**src/rtl/parity_stream_merge_arbiter.sv**
```systemverilog
// -----------------------------------------------------------------------------
// parity_stream_merge_arbiter
//
// Merges the odd-parity and even-parity AXI-Stream outputs of the parity filter
// into one downstream AXI-Stream. Arbitration happens per packet (tlast
// delimited) with round-robin fairness between the two sources. While a stream
// holds the grant, its beats pass through combinationally with no added
// latency. Each beat is tagged with its source, and a packet counter per source
// is kept for status readout.
//
// Ports
//   a_clk                 single clock; all logic runs on the rising edge
//   axis_areset           asynchronous, active-high reset
//   cfg_enable            1 = new grants allowed, 0 = no new packet is started
//   axis_s_*_odd          odd-parity slave stream (tvalid/tdata/tlast/tready)
//   axis_s_*_even         even-parity slave stream (tvalid/tdata/tlast/tready)
//   axis_m_tvalid/tdata/tlast/tready   merged master stream
//   axis_m_tsrc           source of the current beat: 1 = odd, 0 = even
//   busy                  high while a stream holds the grant
//   pkt_cnt_odd/even      packets forwarded per source; wraps at 2^CNT_W
// -----------------------------------------------------------------------------
module parity_stream_merge_arbiter #(
  parameter int DATA_W = 8,
  parameter int CNT_W  = 16
) (
  input  logic              a_clk,
  input  logic              axis_areset,
  input  logic              cfg_enable,

  input  logic              axis_s_tvalid_odd,
  input  logic [DATA_W-1:0] axis_s_tdata_odd,
  input  logic              axis_s_tlast_odd,
  output logic              axis_s_tready_odd,

  input  logic              axis_s_tvalid_even,
  input  logic [DATA_W-1:0] axis_s_tdata_even,
  input  logic              axis_s_tlast_even,
  output logic              axis_s_tready_even,

  output logic              axis_m_tvalid,
  output logic [DATA_W-1:0] axis_m_tdata,
  output logic              axis_m_tlast,
  output logic              axis_m_tsrc,
  input  logic              axis_m_tready,

  output logic              busy,
  output logic [CNT_W-1:0]  pkt_cnt_odd,
  output logic [CNT_W-1:0]  pkt_cnt_even
);

  typedef enum logic [1:0] {
    IDLE       = 2'd0,
    GRANT_ODD  = 2'd1,
    GRANT_EVEN = 2'd2
  } state_t;

  // last_grant encoding matches axis_m_tsrc: 1 = odd, 0 = even.
  localparam logic SRC_ODD  = 1'b1;
  localparam logic SRC_EVEN = 1'b0;

  state_t state, state_nxt;
  logic   last_grant, last_grant_nxt;
  logic   inc_odd, inc_even;

  // NOTE: sequential state uses non-blocking assignments so every register
  // samples pre-edge values; mixing in blocking writes creates order races.
  always_ff @(posedge a_clk or posedge axis_areset) begin
    if (axis_areset) begin
      state        <= IDLE;
      last_grant   <= SRC_EVEN;   // odd wins the first tie after reset
      pkt_cnt_odd  <= '0;
      pkt_cnt_even <= '0;
    end else begin
      state      <= state_nxt;
      last_grant <= last_grant_nxt;
      if (inc_odd)  pkt_cnt_odd  <= pkt_cnt_odd  + 1'b1;
      if (inc_even) pkt_cnt_even <= pkt_cnt_even + 1'b1;
    end
  end

  // NOTE: every signal written here gets a default first, so no path through
  // the case statement can leave one unassigned and infer a latch.
  always_comb begin
    state_nxt          = state;
    last_grant_nxt     = last_grant;
    inc_odd            = 1'b0;
    inc_even           = 1'b0;
    axis_s_tready_odd  = 1'b0;
    axis_s_tready_even = 1'b0;
    axis_m_tvalid      = 1'b0;
    axis_m_tdata       = '0;
    axis_m_tlast       = 1'b0;
    axis_m_tsrc        = 1'b0;
    busy               = 1'b0;

    unique case (state)
      IDLE: begin
        if (cfg_enable && (axis_s_tvalid_odd || axis_s_tvalid_even)) begin
          // Odd is taken when it is the only requester, or on a tie when even
          // was served last; every other case goes to even.
          if (axis_s_tvalid_odd && (!axis_s_tvalid_even || last_grant == SRC_EVEN)) begin
            state_nxt      = GRANT_ODD;
            last_grant_nxt = SRC_ODD;
          end else begin
            state_nxt      = GRANT_EVEN;
            last_grant_nxt = SRC_EVEN;
          end
        end
      end

      GRANT_ODD: begin
        busy              = 1'b1;
        axis_m_tvalid     = axis_s_tvalid_odd;
        axis_m_tdata      = axis_s_tdata_odd;
        axis_m_tlast      = axis_s_tlast_odd;
        axis_m_tsrc       = SRC_ODD;
        // Ready is driven from downstream ready only, never from valid, so no
        // combinational loop forms through this block.
        axis_s_tready_odd = axis_m_tready;
        if (axis_s_tvalid_odd && axis_m_tready && axis_s_tlast_odd) begin
          inc_odd   = 1'b1;
          state_nxt = IDLE;
        end
      end

      GRANT_EVEN: begin
        busy               = 1'b1;
        axis_m_tvalid      = axis_s_tvalid_even;
        axis_m_tdata       = axis_s_tdata_even;
        axis_m_tlast       = axis_s_tlast_even;
        axis_m_tsrc        = SRC_EVEN;
        axis_s_tready_even = axis_m_tready;
        if (axis_s_tvalid_even && axis_m_tready && axis_s_tlast_even) begin
          inc_even  = 1'b1;
          state_nxt = IDLE;
        end
      end

      default: state_nxt = IDLE;
    endcase
  end

endmodule

```
**config.mk**
```make
export PLATFORM = ihp-sg13g2
export DESIGN_NAME = parity_stream_merge_arbiter
export DESIGN_NICKNAME = d
export VERILOG_FILES = /design/src/rtl/parity_stream_merge_arbiter.sv
export SDC_FILE = /design/constraint.sdc
export NUM_CORES = 1
export LEC_CHECK = 0
export BUFFER_PORTS_ARGS = -buffer_cell sg13g2_buf_2
export CAP_MARGIN = 0
export CORE_MARGIN = 35
export CORE_UTILIZATION = 50
export DETAILED_ROUTE_END_ITERATION = 8
export PLACE_DENSITY = 0.84
export SLEW_MARGIN = 40
export SYNTH_ARGS = -nofsm -noshare
export SYNTH_HDL_FRONTEND = slang
export SYNTH_SLANG_ARGS = --single-unit
```
**constraint.sdc**
```tcl
create_clock -name a_clk -period 1.36 [get_ports a_clk]
set_input_delay 0.272 -clock a_clk [delete_from_list [all_inputs] [get_ports a_clk]]
set_output_delay 0.272 -clock a_clk [all_outputs]
set_load 0.005 [all_outputs]
```
==> flow_metrics.tcl, run 1 <==
set metrics [dict create \
    dp_slack_ns 0.0597 \
    max_freq_mhz 781 \
    area_growth_syn_to_layout_pct 27.4 \
    final_cell_mix "buf_2, dfrbpq_1, xnor2_1" \
    postPlaceCellArea_mm2 0.00374 \
    clkTransAtPathRegs_ns 0.04 \
    final_nets 278 \
    wl_metal3_mm 3.92 \
    cap_violations 0 \
    p_leak_nw 130 \
    cts.sinks 35 \
    grt_max_degree 9 \
    cts_hold_buf 0 \
    fin_skew_ns 0.00491 \
    p_per_area_mw_per_mm2 691 \
    ys_seq_elements 35 \
    postLayoutCoreUtil_pct 69.9 \
    cts_resized 0 \
    dr_total_vias 1371 \
    clk_latency_ns 0.21 \
    hpwl_mm 6.26 \
    min_from "axis_s_tvalid_even" \
    firstDrtPassIters 4 \
    die_h_um 148 \
    cp_num_buf_inv 3 \
    cts_tree "done" \
    worstPathRequired_ns 1.09 \
    ctsHtreeMaxLevel 3 \
    initialDrtViolationCount 82 \
    slew_headroom_pct 89.6 \
    wl_metal2_mm 3.44 \
    ir_drop_v 0.0180 \
    num_antenna_cells 0 \
    min_path_cells 3 \
    via_per_inst 5.33 \
    r2r.worst_path.cells 5 \
    nWellTaps 0 \
    ant_nets 0 \
    syn_area_mm2 0.00306 \
    cp-startpoint "state[0]" \
    synth_mux_area_share_pct 0 \
    drv_fanout 0 \
    postCtsSetupBuffers 0 \
    setup_tns_ns 0 \
    io_buffers 69 \
    synthXorXnorAreaFrac_pct 15.2 \
    cts.path.max_buffers 2 \
    drc 0 \
    initial_utilization_pct 54.8 \
    fin_total_pwr_mw 2.70 \
    cts_buffers 9 \
    synth_comb_area_leader "simple AND/OR/NAND/NOR gates" \
    fp.dieArea_mm2 0.0220 \
    synthSimpleGateAreaFrac_pct 20.2 \
    synth_warnings 1 \
    final_common_cell "buf_2" \
    synth.distinct_cells 20 \
    period_needed_ns 1.28 \
    num_io_pins 70 \
    synth_area_per_cell_um2 18.7 \
    gp_congestion 0.613 \
    tightestPinTransition_ns 0.261 \
    cp-start-kind "flip-flop" \
    synth_nets 188 \
    design_area_mm2 0.00390 \
    hp-class "primary input to flip-flop" \
    cp.depth 5 \
    synth_compound_area_share_pct 4.43 \
    worstPathMaxFanout 8 \
    drt-total-wl_mm 7.44 \
    overflow 0 \
    endpoint_kind "output port" \
    cts-root-buf "buf_4" \
    antenna_found_initial 0 \
    fp.coreArea_mm2 0.00558 \
    wl_per_cell_um 29.0 \
    wl_metal4_um 85 \
    rsz0062_at_grt "yes" \
    fin_ws_ns 0.0798 \
    status "complete, no violations" \
    worstSetupPathType "flip-flop to output port" \
    arrival_ns 1.01 \
    grt_pass1_wl_mm 10.4 \
    critical-path-top-delay-family "buffers and inverters" \
    grt_pass1_vias 1418 \
    netlist_instances 164 \
    gr-usage-all-layers_pct 4.44 \
    critPathMaxStageDelay_ns 0.25 \
    finalMaxSlewViolations 0 \
    drive_above_1_share_pct 31.1 \
    r2r-start "state[0]" \
    fillers 261 \
    std_cell_rows 19 \
    yosysSeqAreaShare_pct 56.0 \
    crit_slowest_cell "dfrbpq_1" \
    die_w_um 148 \
    setup_violations 0 \
    path_cells "nor2b_1 -> buf_1 -> a22oi_1 -> inv_1 -> buf_2" \
    fin_crit_sh_pct 94.1 \
    finalHoldViolations 0 \
]
[layer usage]
| layer | vias up | part of all wire [%] | track usage, % |
|---|---|---|---|
| Metal5 | - | 0 | 0 |
| Metal4 | 0 | 1.1 | 0 |
| Metal3 | 15 | 53 | 8.57 |
| Metal2 | 592 | 46 | 9.23 |
| Metal1 | 764 | - | - |
[layout make-up]
class | count | area (um^2) | share of cell area, %
Multi-Input combinational cell | 110 | 1220 | 31.3
Timing Repair Buffer | 83 | 728 | 18.7
Clock buffer | 9 | 131 | 3.35
Inverter | 15 | 81.6 | 2.09
Sequential cell | 35 | 1710 | 44.0
Clock inverter | 5 | 27.2 | 0.698
[cells in the mapped netlist, drive strengths merged]
cell	number	area, um^2
nand3	13	118
and4	2	29.0
nor2	4	29.0
dfrbpq	35	1710
a22oi	10	108
nor4	2	43.5
nor2b	2	18.1
inv	15	81.6
buf	4	47.2
xnor2	28	406
xor2	4	58.1
a21oi	3	27.2
nand2b	4	36.3
nand3b	2	25.4
nand2	14	102
nor3	4	36.3
and2	8	72.6
nand4	10	109
[kinds of logic after synthesis]
group                  count (synthesis)
flip-flops                            35
AND/OR/NAND/NOR                       65
buffers and inverters                 19
AO/OA/AOI/OAI                         13
XOR/XNOR                              32
[sequential cells by signal, indices dropped and copies added, names as in the netlist]
name and cells:
last_grant 1, pkt_cnt_even 16, pkt_cnt_odd 16, state 2
[worst register-to-register path: stages, from the launching register on]
cell and delay, ns:
dfrbpq_1 0.25, nand3b_1 0.18, nor4_2 0.27, buf_1 0.15, nand3_1 0.10, xnor2_1 0.12
[power by group]
part	internal [mW]	total [mW]	switching, mW
logic	0.282	0.555	0.274
registers	1.56	1.66	0.0972
clock network	0.253	0.482	0.229
[worst paths after layout]
| path | end | slack, ns |
|---|---|---|
| hold reg to reg | pkt_cnt_odd[15] | 0.28 |
| hold / removal | state[1] | 0.27 |
| setup reg to reg | pkt_cnt_odd[13] | 0.17 |
| min in group asynchronous | pkt_cnt_even[2] | 0.41 |
| max in group asynchronous | pkt_cnt_odd[5] | 0.66 |
| setup / recovery | axis_m_tdata[6] | 0.08 |
[through the flow]
step           hold slack, ns  cells
3_5_place_dp            0.272    243
2_1_floorplan           0.268    164
5_1_grt                 0.272    257
3_3_place_gp            0.276    243
6_report                0.271    257
4_1_cts                 0.263    257
Power figures use the tool's default switching activity.
==> run 2, diff against run 1 <==
--- a/config.mk
+++ b/config.mk
@@ -7,10 +7,11 @@
 export LEC_CHECK = 0
 export BUFFER_PORTS_ARGS = -buffer_cell sg13g2_buf_2
 export CAP_MARGIN = 0
+export CORE_ASPECT_RATIO = 2
 export CORE_MARGIN = 35
-export CORE_UTILIZATION = 50
+export CORE_UTILIZATION = 35
 export DETAILED_ROUTE_END_ITERATION = 8
-export PLACE_DENSITY = 0.84
+export PLACE_DENSITY = 0.63
 export SLEW_MARGIN = 40
 export SYNTH_ARGS = -nofsm -noshare
 export SYNTH_HDL_FRONTEND = slang
==> run 2 against run 1 <==
Sequential power about the same. Via count increased by 0.29%. First-iteration DRC count decreased by 12%. Die area increased by 25%. Clock-buffer cell count unchanged. Power increased by 1.6%. Hold slack got worse by 0.020 ns. Clock power increased by 2%. Setup slack improved by 0.045 ns. Cell count increased by 0.39%. Cell area increased by 0.47%. Largest cell class unchanged.
==> flow_metrics.tcl, run 2 (synthesis gave the netlist of run 1 again) <==
set metrics [dict create \
    wl_metal3_mm 3.71 \
    nWellTaps 0 \
    status "complete, no violations" \
    whs_ns 0.251 \
    clk_latency_ns 0.23 \
    cts.sinks 35 \
    io_buffers 69 \
    fin_skew_ns 0.00635 \
    use_metal4_pct 0 \
    p_per_area_mw_per_mm2 699 \
    area_growth_syn_to_layout_pct 28.0 \
    drive_above_1_share_pct 32.9 \
    cp-start-kind "flip-flop" \
    worstSetupPathType "flip-flop to output port" \
    drt-total-wl_mm 7.72 \
    grt_max_degree 9 \
    wl_per_cell_um 29.9 \
    arrival_ns 0.96 \
    gr-usage-all-layers_pct 3.94 \
    largest_registers "pkt_cnt_even x16, pkt_cnt_odd x16, state x2" \
    fp.coreArea_mm2 0.00845 \
    slew_headroom_pct 89.7 \
    cap_violations 0 \
    drv_fanout 0 \
    grt_use_metal2_pct 9.63 \
    hpwl_mm 6.49 \
    fin_ws_ns 0.125 \
    final_cell_mix "buf_2, dfrbpq_1, xnor2_1" \
    cts_buffers 9 \
    setup_violations 0 \
    dr_total_vias 1375 \
    via_per_inst 5.33 \
    clkTransAtPathRegs_ns 0.04 \
    p_leak_nw 302 \
    rsz0062_at_grt "no" \
    tightestPinTransition_ns 0.259 \
    grt_pass1_wl_mm 10.9 \
    ant_nets 0 \
    endpoint_kind "output port" \
    antenna_found_initial 0 \
    postPlaceCellArea_mm2 0.00374 \
    wl_metal4_um 70 \
    ctsHtreeMaxLevel 3 \
    dp_slack_ns 0.0838 \
    die_w_um 136 \
    fp.dieArea_mm2 0.0275 \
    fillers 512 \
    finalMaxSlewViolations 0 \
    ff_latch_area_mm2 0.00172 \
    period_needed_ns 1.24 \
    num_io_pins 70 \
    max_freq_mhz 809 \
    setup_tns_ns 0 \
    busiest_layer "Metal2" \
    cts.path.max_buffers 2 \
    firstDrtPassIters 4 \
    num_antenna_cells 0 \
    finalHoldViolations 0 \
    multi_input_area_mm2 0.00122 \
    grt_pass1_vias 1382 \
    final_common_cell "buf_2" \
    fin_total_pwr_mw 2.74 \
    std_cell_rows 34 \
    cts_tree "done" \
    initial_utilization_pct 36.2 \
    final_nets 279 \
    design_area_mm2 0.00392 \
    wl_metal2_mm 3.94 \
    worstPathMaxFanout 8 \
    gp_congestion 0.588 \
    metal3_usage_pct 6.40 \
    cts_hold_buf 0 \
    overflow 0 \
    cts-root-buf "buf_4" \
    drc 0 \
    die_h_um 202 \
    initialDrtViolationCount 72 \
    hp-class "primary input to flip-flop" \
    worstPathRequired_ns 1.09 \
    fin_crit_sh_pct 90.8 \
    ir_drop_v 0.00800 \
]
[run 2: layer usage]
layer   share of wire (%)  up-vias
Metal3                 48       17
Metal4               0.91        0
Metal5                  0        -
Metal1                  -      768
Metal2                 51      590
[run 2: power breakdown]
part / total (mW) / switching (mW) / internal, mW
Clock: 0.494 / 0.241 / 0.253
Sequential: 1.67 / 0.103 / 1.56
Combinational: 0.578 / 0.283 / 0.295
Total: 2.74 / 0.627 / 2.11
[run 2: cell type report]
cell class / instances / area share [%]
Clock buffer: 9 / 3.33
Clock inverter: 5 / 0.694
Inverter: 15 / 2.08
Multi-Input combinational cell: 110 / 31.2
Sequential cell: 35 / 43.8
Timing Repair Buffer: 84 / 18.9
[run 2: repair_timing]
action	in CTS	in global routing
resized for setup	1	3
setup buffers	0	1
endpoints found under the setup margin	7	13
[run 2: worst paths after layout]
check / from / to / slack [ns] / cells past startpoint
max: state[1] / axis_m_tdata[3] / 0.12 / 5
min: axis_s_tvalid_even / state[1] / 0.25 / 3
max reg2reg: state[1] / pkt_cnt_even[11] / 0.19 / 5
min reg2reg: pkt_cnt_odd[15] / pkt_cnt_odd[15] / 0.28 / 1
max in group asynchronous: axis_areset / pkt_cnt_even[10] / 0.71 / 3
min in group asynchronous: axis_areset / pkt_cnt_even[6] / 0.37 / 2
[run 2: metrics by stage]
stage	cells	util (%)
CTS	257	46.2
floorplan	164	-
finish	258	46.4
global route	258	46.4
global placement	243	44.3
detailed placement	243	44.3
[run 2: worst max-delay path, cell delays in order (launching register included)]
cell and delay, ns:
dfrbpq_1 0.26, nor2b_2 0.15, buf_2 0.13, a22oi_1 0.07
inv_1 0.04, buf_2 0.08
